### src/rtl/mips_intc_pkg.sv
// Shared definitions for the mips_intc interrupt controller: FSM states,
// register map addresses and STATUS register bit positions.
package mips_intc_pkg;

    typedef enum logic [1:0] {
        IDLE    = 2'd0,
        REQ     = 2'd1,
        SERVICE = 2'd2
    } intc_state_e;

    localparam logic [1:0] INTC_MASK  = 2'd0;
    localparam logic [1:0] INTC_PEND  = 2'd1;
    localparam logic [1:0] INTC_STAT  = 2'd2;
    localparam logic [1:0] INTC_SWINT = 2'd3;

    localparam int STAT_IRQ_BIT = 0;
    localparam int STAT_SVC_BIT = 1;
    localparam int STAT_ID_LSB  = 8;

endpackage

### src/rtl/mips_intc_prienc.sv
// Lowest-index-first priority encoder: reports the id of the lowest set
// request bit and whether any bit is set.
module mips_intc_prienc #(
    parameter int N   = 8,
    parameter int IDW = 3
) (
    input  logic [N-1:0]   req,
    output logic [IDW-1:0] id,
    output logic           valid
);

    // Scan from the top so the lowest set index is the last one written.
    always_comb begin
        id    = '0;
        valid = 1'b0;
        for (int i = N - 1; i >= 0; i--) begin
            if (req[i]) begin
                id    = IDW'(i);
                valid = 1'b1;
            end
        end
    end

endmodule

### src/rtl/mips_intc.sv
// Interrupt controller for the MIPS core: edge capture, masking, priority and
// the ack/service/done handshake. Define INTC_SYNC_EN to add a 2-flop input synchronizer.
module mips_intc
    import mips_intc_pkg::*;
#(
    parameter int NUM_IRQ = 8,
    parameter int ID_W    = 3
) (
    input  logic               ph1,
    input  logic               reset,
    input  logic [NUM_IRQ-1:0] interrupts,
    input  logic               int_ack,
    input  logic               int_done,
    input  logic               cfg_we,
    input  logic [1:0]         cfg_addr,
    input  logic [31:0]        cfg_wdata,
    output logic [31:0]        cfg_rdata,
    output logic               irq,
    output logic [ID_W-1:0]    irq_id,
    output logic               in_service
);

    intc_state_e        state;
    logic [NUM_IRQ-1:0] line_in, prev, set_edge, pending, mask, eligible;
    logic [NUM_IRQ-1:0] sw_set, w1c, ack_clr, wdata_bits;
    logic [ID_W-1:0]    active_id, enc_id;
    logic               enc_valid, irq_q, svc_q;
    logic [31:0]        status;

`ifdef INTC_SYNC_EN
    logic [NUM_IRQ-1:0] sync1, sync2;

    always_ff @(posedge ph1 or negedge reset) begin
        if (!reset) begin
            sync1 <= '0;
            sync2 <= '0;
        end else begin
            sync1 <= interrupts;
            sync2 <= sync1;
        end
    end

    assign line_in = sync2;
`else
    assign line_in = interrupts;
`endif

    assign wdata_bits = cfg_wdata[NUM_IRQ-1:0];

    generate
        if (NUM_IRQ < 32) begin : g_wdata_spare
            logic unused_wdata;
            assign unused_wdata = &{1'b0, cfg_wdata[31:NUM_IRQ]};
        end
    endgenerate

    assign set_edge = line_in & ~prev;
    assign eligible = pending & mask;
    assign sw_set   = (cfg_we && cfg_addr == INTC_SWINT) ? wdata_bits : '0;
    assign w1c      = (cfg_we && cfg_addr == INTC_PEND)  ? wdata_bits : '0;
    assign ack_clr  = (state == REQ && int_ack && enc_valid) ? (NUM_IRQ'(1) << enc_id) : '0;

    mips_intc_prienc #(
        .N   (NUM_IRQ),
        .IDW (ID_W)
    ) u_prienc (
        .req   (eligible),
        .id    (enc_id),
        .valid (enc_valid)
    );

    // New edges and software sets are OR-ed in after clearing, so set wins.
    always_ff @(posedge ph1 or negedge reset) begin
        if (!reset) begin
            prev    <= '0;
            pending <= '0;
            mask    <= '0;
        end else begin
            prev    <= line_in;
            pending <= (pending & ~(w1c | ack_clr)) | set_edge | sw_set;
            if (cfg_we && cfg_addr == INTC_MASK)
                mask <= wdata_bits;
        end
    end

    always_ff @(posedge ph1 or negedge reset) begin
        if (!reset) begin
            state     <= IDLE;
            irq_q     <= 1'b0;
            svc_q     <= 1'b0;
            active_id <= '0;
        end else begin
            case (state)
                IDLE: begin
                    if (enc_valid) begin
                        state <= REQ;
                        irq_q <= 1'b1;
                    end
                end
                REQ: begin
                    if (int_ack) begin
                        state     <= SERVICE;
                        irq_q     <= 1'b0;
                        svc_q     <= 1'b1;
                        active_id <= enc_id;
                    end else if (!enc_valid) begin
                        state <= IDLE;
                        irq_q <= 1'b0;
                    end
                end
                SERVICE: begin
                    if (int_done) begin
                        state     <= IDLE;
                        svc_q     <= 1'b0;
                        active_id <= '0;
                    end
                end
                default: begin
                    state <= IDLE;
                    irq_q <= 1'b0;
                    svc_q <= 1'b0;
                end
            endcase
        end
    end

    assign irq        = irq_q;
    assign in_service = svc_q;
    assign irq_id     = (state == SERVICE) ? active_id : enc_id;

    always_comb begin
        status                             = '0;
        status[STAT_IRQ_BIT]               = irq_q;
        status[STAT_SVC_BIT]               = svc_q;
        status[STAT_ID_LSB +: ID_W]        = active_id;
    end

    always_comb begin
        cfg_rdata = '0;
        case (cfg_addr)
            INTC_MASK:  cfg_rdata = 32'(mask);
            INTC_PEND:  cfg_rdata = 32'(pending);
            INTC_STAT:  cfg_rdata = status;
            INTC_SWINT: cfg_rdata = '0;
            default:    cfg_rdata = '0;
        endcase
    end

endmodule

### config.mk
export PLATFORM = ihp-sg13g2
export DESIGN_NAME = mips_intc
export DESIGN_NICKNAME = d
export VERILOG_FILES = /design/src/rtl/mips_intc_pkg.sv /design/src/rtl/mips_intc_prienc.sv /design/src/rtl/mips_intc.sv
export SDC_FILE = /design/constraint.sdc
export NUM_CORES = 1
export LEC_CHECK = 0
export BUFFER_PORTS_ARGS = -buffer_cell sg13g2_buf_2
export CORE_MARGIN = 20
export CORE_UTILIZATION = 43
export DETAILED_ROUTE_END_ITERATION = 8
export GPL_TIMING_DRIVEN = 0
export HOLD_SLACK_MARGIN = 0.12
export PLACE_DENSITY_LB_ADDON = 0.25
export SETUP_SLACK_MARGIN = 0.3
export SKIP_CTS_REPAIR_TIMING = 1
export SLEW_MARGIN = 20
export SYNTH_ARGS = -nofsm -noshare
export SYNTH_HDL_FRONTEND = slang
export SYNTH_SLANG_ARGS = --single-unit
### constraint.sdc
create_clock -name ph1 -period 1.2 [get_ports ph1]
set_input_delay 0.12 -clock ph1 [delete_from_list [all_inputs] [get_ports ph1]]
set_output_delay 0.12 -clock ph1 [all_outputs]
set_load 0.005 [all_outputs]
==> results of run 1 <==
==> cell usage after synthesis <==
master	instances	area, um2
nor2b_1	9	81.6
a22oi_1	15	163
inv_1	20	109
or2_1	1	9.07
a21oi_1	13	118
dfrbpq_1	31	1520
o21ai_1	12	109
and3_1	2	25.4
nor2_1	3	21.8
buf_2	2	18.1
nand2_1	16	116
nor3_1	3	27.2
buf_1	23	167
a221oi_1	6	87.1
and2_1	6	54.4
tielo	1	7.26
mux2_1	10	181
nand2b_1	16	145
nand4_1	1	10.9
buf_4	2	29.0
a21o_1	2	25.4
==> cell type report <==
| cell class | instances | area, um2 |
|---|---|---|
| Fill cell | 328 | 2190 |
| Sequential cell | 31 | 1540 |
| Multi-Input combinational cell | 115 | 1230 |
| Timing Repair Buffer | 85 | 956 |
| Buffer | 27 | 263 |
| Clock buffer | 15 | 174 |
| Tie cell | 21 | 152 |
| Inverter | 20 | 111 |
| Clock inverter | 1 | 5.44 |
==> state kept, by name (all words and copies together) (netlist names) <==
name / count
in_service: 1
active_id: 3
mask: 8
state: 2
pending: 8
prev: 8
irq: 1
==> through the flow <==
stage           util  worst slack, ps  hold WS [ps]  cell area [um2]
6_report       0.669             45.6           147             4440
5_1_grt        0.669            -37.6           134             4440
4_1_cts        0.567            -27.7         -18.3             3760
3_5_place_dp   0.540            -22.6           219             3580
3_3_place_gp   0.530              198           218             3520
2_1_floorplan      -              305           152             3170
==> worst max-delay path, delay by kind of cell, from the launching register on <==
family,cells,cell delay (ps)
compound gates,2,290
buf+inv,1,80
flops,1,200
mux,1,100
simple gates,1,150
==> cells by family (layout without fill, tap and decap cells) <==
group / Yosys count / in the layout
mux: 10 / 10
simple gates: 57 / 57
buf+inv: 47 / 148
compound gates: 48 / 48
flops: 31 / 31
other cells: 1 / 21
==> power by group <==
group | switching (uW) | internal (uW) | total (uW)
Combinational | 397 | 488 | 885
Clock | 254 | 332 | 586
Sequential | 124 | 1680 | 1800
==> path summary, 6_finish.rpt <==
| kind | startpoint | endpoint | slack (ps) | depth (start not counted) |
|---|---|---|---|---|
| setup reg to reg | pending[7] | pending[6] | 140 | 7 |
| hold / removal | int_done | state[1] | 150 | 3 |
| max in group asynchronous | reset | prev[4] | 720 | 3 |
| hold reg to reg | active_id[0] | active_id[0] | 310 | 2 |
| setup / recovery | mask[5] | irq_id[1] | 50 | 5 |
| min in group asynchronous | reset | pending[6] | 430 | 3 |
==> per-layer routing <==
layer,GRT usage,vias up,routed length (um)
Metal5,0,-,0
Metal4,0,0,113
Metal3,0.102,18,3040
Metal2,0.142,695,3750
Metal1,-,881,-
==> impl_metrics.toml, run 1 <==
[critical_path]
path_cells = "a22oi_1 > nand2b_1 > a21oi_2 > mux2_1 > buf_2"
path_max_fanout = 4
cpMaxStageDelayCell = "dfrbpq_2"
crit_required_ps = 1080
cp-end-kind = "output port"
slowest_delay_ps = 200
crit_type = "reg2out"
arrival_ps = 1030
cp-start-kind = "flip-flop"

[logic_synthesis]
synthMuxAreaShare = 0.0600
synth_seq_cells = 31
synth_cell_type_count = 21
yosysWarnings = 1
yosysSeqAreaShare = 0.502
synthSimpleGateAreaFrac = 0.163
synth_xor_area_frac = 0
syn_area_mm2 = 0.00302
syn_inst = 194
synth-compound-area-share = 0.166
syn_avg_cell_area_um2 = 15.6
synth_comb_area_leader = "compound AO/OA/AOI/OAI gates"

[pwr]
max-vdd-ir-drop_mv = 8.32
power.density_mw_per_mm2 = 738
total_leakage_power_uw = 0.172
power.total_uw = 3280

[routing]
first_pass_iters = 4
drt-initial-drc-count = 79
wl_per_cell_um = 21.9
drt_wl_total_um = 6900
final_antenna_net_count = 0
viasPerCell = 5.06
remaining_drc_errors = 0
num_vias = 1594

[die]
die_y_um = 124
initial_core_util = 0.456
die-area_mm2 = 0.0153
taps = 0
io_pins = 84
row_count = 21
dieWidth_um = 124
core_area_mm2 = 0.00663

[outcome]
status = "finished, final reports clean"

[place]
dp.cells = 261
port_buffers = 38
place_hpwl_um = 5190
routabilityCongestion = 0.526

[grt]
overflow = 0
grt_pass1_vias = 1572
grt_pass1_wl_um = 10000
track_usage = 0.0598
grt_max_degree = 9
antenna_found_initial = 0

[cells_and_area]
area_growth_pct = 46.7
mostFrequentLayoutCell = "buf_1"
num-nets-final = 357
drive_gt1_frac = 0.267
final_cells = 315
diodes = 0
final_cell_mix = "buf_1 (53), buf_2 (41), tielo (21)"

[cts]
cts_made_buffers = 9
cts_tree = "built"
clock_sinks = 31
path_clk_slew_ps = 40
clk_latency_ps = 220
root_buffer = "buf_4"
cts.path.max_buffers = 2
ctsHtreeMaxLevel = 3

[sta]
tightestPinTransition_ps = 279
post-route-min-period_ps = 1150
slew_violations = 0
rsz0062_at_grt = "yes"
maxSlewHeadroom = 0.889
setup_viol = 0
hold_viol = 0
drv_fanout = 0
tns_ps = 0
finalClockSkew_ps = 3.50
fmax_mhz = 866
period_share = 0.962

[worst_hold_path]
hold_path.class = "in2reg"

[flow_run]
cap_violations = 0
Power figures use the tool's default switching activity.
==> run 2, diff against run 1 <==
--- a/config.mk
+++ b/config.mk
@@ -5,6 +5,7 @@
 export SDC_FILE = /design/constraint.sdc
 export NUM_CORES = 1
 export LEC_CHECK = 0
+export ABC_AREA = 1
 export BUFFER_PORTS_ARGS = -buffer_cell sg13g2_buf_2
 export CORE_MARGIN = 20
 export CORE_UTILIZATION = 43
==> run 2 against run 1 <==
  * Via count increased by 3.8%
  * Total power shrank 1.3%
  * Die area rose by 1.0%
  * Highest routed layer unchanged
  * Core utilization decreased by 2.8 points
  * Sequential share of layout area up 1.1 points
  * Largest power group unchanged
  * Cell count is 4.4% higher
  * First-iteration DRC count is 46% lower
  * Area after synthesis rose by 1.5%
  * Critical path type unchanged
  * Sequential power about the same
==> impl_metrics.toml, run 2 <==
[outcome]
status = "finished, final reports clean"

[logic_synthesis]
synth_flop_cell = "dfrbpq_1"
syn_inst = 212
synth_top_area_cell = "dfrbpq_1"
synth_top_area_share = 0.495
yosys-top-cells-count = "nand2_1 (43), dfrbpq_1 (31), inv_1 (26)"
ys_top_cells_by_area = "dfrbpq_1 (49%), nand2_1 (10%), buf_1 (5.0%)"
synthMostInstantiatedCell = "nand2_1"
synth_cell_type_count = 23
yosysSeqAreaShare = 0.495
syn_avg_cell_area_um2 = 14.5
synth_seq_cells = 31
yosysWarnings = 1
syn_area_mm2 = 0.00307

[cts]
path_clk_slew_ps = 40
root_buffer = "buf_4"
cts.path.max_buffers = 2
cts_made_buffers = 9
cts_tree = "built"
ctsHtreeMaxLevel = 3
clk_latency_ps = 220
clock_sinks = 31

[sta]
setup_viol = 0
drv_fanout = 0
finalClockSkew_ps = 5.19
period_share = 0.966
maxSlewHeadroom = 0.902
slew_violations = 0
fmax_mhz = 863
tightestPinTransition_ps = 246
post-route-min-period_ps = 1160
layout_setup_ws_ps = 41.2
rsz0062_at_grt = "yes"
hold_viol = 0

[grt]
overflow = 0
busiest_layer = "Metal2"
grt_pass1_wl_um = 10300
track_usage = 0.0620
antenna_found_initial = 0
grt_pass1_vias = 1618
grtUsagemetal3 = 0.103
grtUsagemetal4 = 0
grt_max_degree = 9
use_metal2 = 0.151

[pwr]
power.density_mw_per_mm2 = 756
power.total_uw = 3230
max-vdd-ir-drop_mv = 8.38
total_leakage_power_uw = 0.178

[cells_and_area]
area_growth_pct = 39.2
utilization = 0.641
mostFrequentLayoutCell = "buf_1"
diodes = 0
num-nets-final = 377
final_cell_mix = "buf_1 (49), buf_2 (44), nand2_1 (34)"
drive_gt1_frac = 0.286
largest_registers = "mask x8, pending x8, prev x8"

[critical_path]
rr_startpoint = "pending[0]"
path_max_fanout = 5
cp-end-kind = "output port"
arrival_ps = 1040
r2r_setup_slack_ps = 110
cp-start-kind = "flip-flop"
crit_required_ps = 1080
reg2reg_to = "pending[7]"
r2r_cells = 9
crit_type = "reg2out"

[place]
routabilityCongestion = 0.509
place_hpwl_um = 5140
preCtsSetupSlack_ps = 122
port_buffers = 38

[worst_hold_path]
hold-path-cell-count = 4
hold_start = "int_ack"
hold_path.class = "in2reg"
min_to = "state[0]"

[routing]
viasPerCell = 5.03
first_pass_iters = 4
drt_wl_total_um = 7100
wl_per_cell_um = 21.6
drt-initial-drc-count = 43
final_antenna_net_count = 0
num_vias = 1654
remaining_drc_errors = 0

[die]
die_y_um = 124
taps = 0
io_pins = 84
core_area_mm2 = 0.00667
initial_core_util = 0.460
row_count = 21
die-area_mm2 = 0.0155
dieWidth_um = 124

[flow_run]
cap_violations = 0
[run 2: cell types whose count changed in the layout (fill, tap and decap cells not counted), sizes merged, moves of 6 or more]
cell	previous run	this run
a221oi	6	0
and2	6	0
nand2	16	53
inv	21	29
buf	111	102
a22oi	15	8
nand2b	16	1
nand3	0	9
nor2	3	12
[run 2: worst max path at each step]
stage / startpoint / endpoint / slack [ps] / cells past startpoint
global route: pending[7] / irq_id[0] / -70 / 11
global placement: cfg_addr[0] / pending[3] / 150 / 8
finish: pending[7] / irq_id[0] / 40 / 11
detailed placement: reset / prev[5] / 120 / 4
floorplan: pending[0] / pending[5] / 330 / 8
CTS: mask[7] / irq_id[0] / -70 / 11
[run 2: cell families after synthesis]
logic type	count (synthesis)	share of synthesized area
and+or+nand+nor	85	0.235
AOI/OAI and AO/OA	36	0.114
buffers and inverters	51	0.106
muxes	8	0.0473
DFF	31	0.495
other	1	0.00236
[run 2: through the flow]
stage | std cells | hold slack (ps) | setup TNS [ps] | instance area, um2
floorplan | 232 | 152 | 0 | 3220
global placement | 270 | 217 | 0 | 3560
detailed placement | 276 | 218 | 0 | 3600
CTS | 286 | -20.8 | -83.9 | 3740
global route | 329 | 222 | -69.5 | 4270
finish | 329 | 209 | 0 | 4270
[run 2: layout make-up]
type | instances | area [um2]
Buffer | 23 | 171
Clock buffer | 9 | 131
Clock inverter | 1 | 5.44
Fill cell | 358 | 2390
Inverter | 28 | 161
Multi-Input combinational cell | 129 | 1260
Sequential cell | 31 | 1530
Tie cell | 21 | 152
Timing Repair Buffer | 87 | 862
[run 2: routing by layer]
layer,share of wire,wire [um]
Metal3,0.44,3090
Metal2,0.54,3810
Metal4,0.027,194
Metal5,0,0
[run 2: worst max-delay path, stage by stage (launching register included)]
cell and delay (ps):
dfrbpq_2 190, nand2_2 60, inv_2 40, nand2_2 40
nand2_2 30, nand2_2 50, nand2_2 30, nand2_2 40
nand2_2 40, nand2_2 90, o21ai_1 110, buf_2 90
[run 2: power breakdown]
group	internal [uW]	switching [uW]
Sequential	1670	101
Combinational	443	500
Clock	276	241
==> run 3, diff against run 2 <==
--- a/config.mk
+++ b/config.mk
@@ -6,10 +6,10 @@
 export NUM_CORES = 1
 export LEC_CHECK = 0
 export ABC_AREA = 1
-export BUFFER_PORTS_ARGS = -buffer_cell sg13g2_buf_2
 export CORE_MARGIN = 20
 export CORE_UTILIZATION = 43
 export DETAILED_ROUTE_END_ITERATION = 8
+export DONT_BUFFER_PORTS = 1
 export GPL_TIMING_DRIVEN = 0
 export HOLD_SLACK_MARGIN = 0.12
 export PLACE_DENSITY_LB_ADDON = 0.25
==> run 3 against run 2 <==
  * The run now ends with max-fanout violations unresolved
  * Design area is 9.0% lower
  * Clock-buffer cell count stayed put
  * Clock power is 1% higher
  * Maximum frequency is 0.22% lower
  * Sequential cell count stayed put
  * First-iteration DRC count is 16% higher
  * Register-to-register slack better by 60 ps
  * Sequential power hardly changed
  * Cell count is 14% lower
  * Clock skew hardly changed
==> impl_metrics.toml, run 3 (synthesized netlist as in run 2, its figures left out) <==
[outcome]
status = "finished, violations left"
violations = "max-fanout violations"

[die]
row_count = 21
die_y_um = 124
core_area_mm2 = 0.00667
io_pins = 84
dieWidth_um = 124
die-area_mm2 = 0.0155
initial_core_util = 0.460
taps = 0

[routing]
viasPerCell = 5.30
wl_per_cell_um = 23.4
drt_wl_total_um = 6630
num_vias = 1499
final_antenna_net_count = 0
remaining_drc_errors = 0
first_pass_iters = 4
drt-initial-drc-count = 50

[cells_and_area]
largest_registers = "mask x8, pending x8, prev x8"
area_growth_pct = 26.8
drive_gt1_frac = 0.201
diodes = 0
utilization = 0.584
num-nets-final = 331
final_cell_mix = "buf_1 (43), nand2_1 (33), inv_1 (25)"
mostFrequentLayoutCell = "buf_1"
final_cells = 283

[sta]
maxSlewHeadroom = 0.663
drv_fanout = 1
setup_viol = 0
finalClockSkew_ps = 4.73
post-route-min-period_ps = 1160
slew_violations = 0
fmax_mhz = 861
hold_viol = 0
rsz0062_at_grt = "yes"
tightestPinTransition_ps = 846
period_share = 0.968

[place]
place_hpwl_um = 4820
dp.cells = 233
routabilityCongestion = 0.517
port_buffers = 0

[critical_path]
crit_required_ps = 1090
path_cells = "dlygate4sd3_1"
crit_type = "in2async"
arrival_ps = 1050
slowest_delay_ps = 930
cp-end-kind = "asynchronous set/reset pin"
crit_buf_inv = 1
path_delay_family = "buffers and inverters"
cpMaxStageDelayCell = "dlygate4sd3_1"
cp-start-kind = "input port"
path_max_fanout = 31

[cts]
clk_latency_ps = 220
cts_made_buffers = 9
root_buffer = "buf_4"
cts.path.max_buffers = 2
cts_tree = "built"
clock_sinks = 31
ctsHtreeMaxLevel = 3
path_clk_slew_ps = 40

[grt]
antenna_found_initial = 0
grt_max_degree = 32
grt_pass1_wl_um = 9730
overflow = 0
track_usage = 0.0592
grt_pass1_vias = 1451

[flow_run]
cap_violations = 0

[pwr]
power.density_mw_per_mm2 = 800
max-vdd-ir-drop_mv = 8.26
total_leakage_power_uw = 0.193

[worst_hold_path]
hold_path.class = "in2reg"
-- run 3: cell type report --
class | count | area, um2
fill | 379 | 2780
sequential | 31 | 1540
multi-input combinational | 129 | 1270
timing repair buffer | 41 | 463
buffer | 23 | 171
inverter | 28 | 160
tie | 21 | 152
clock buffer | 9 | 131
clock inverter | 1 | 5.44
-- run 3: final timing paths --
path	startpoint	to	slack, ps	depth (start not counted)
worst max-delay path	reset	mask[2]	40	1
worst min-delay path	int_ack	active_id[1]	150	3
worst max register to register	pending[0]	pending[7]	170	8
worst min register to register	active_id[1]	active_id[1]	300	2
max in group ph1	pending[7]	irq_id[0]	80	10
min in group asynchronous	reset	mask[6]	1130	1
-- run 3: tightest hold or removal path: stages --
cell,delay [ps]
nand3_1,30
buf_2,120
o21ai_1,70
-- run 3: routing by layer --
metal   vias up  track usage  share of wire  wire, um
Metal3       20       0.0933           0.44      2900
Metal1      810            -              -         -
Metal2      669        0.151           0.54      3610
Metal5        -            0              0         0
Metal4        0            0          0.017       115
-- run 3: stage by stage --
stage               hold WS, ps  TNS [ps]  total power [uW]  area [um2]  setup slack, ps
global placement            153         0              2370        3220              169
CTS                       -82.9     -30.7              2900        3360            -30.7
global route                157      -472              3280        3890            -38.9
detailed placement          153         0              2380        3220              173
floorplan                   152         0              2230        3220              335
finish                      152         0              3110        3890             38.7
-- run 3: power breakdown --
group	total [uW]	switching, uW	internal [uW]
Clock	524	248	276
Sequential	1780	102	1680
Combinational	809	464	346
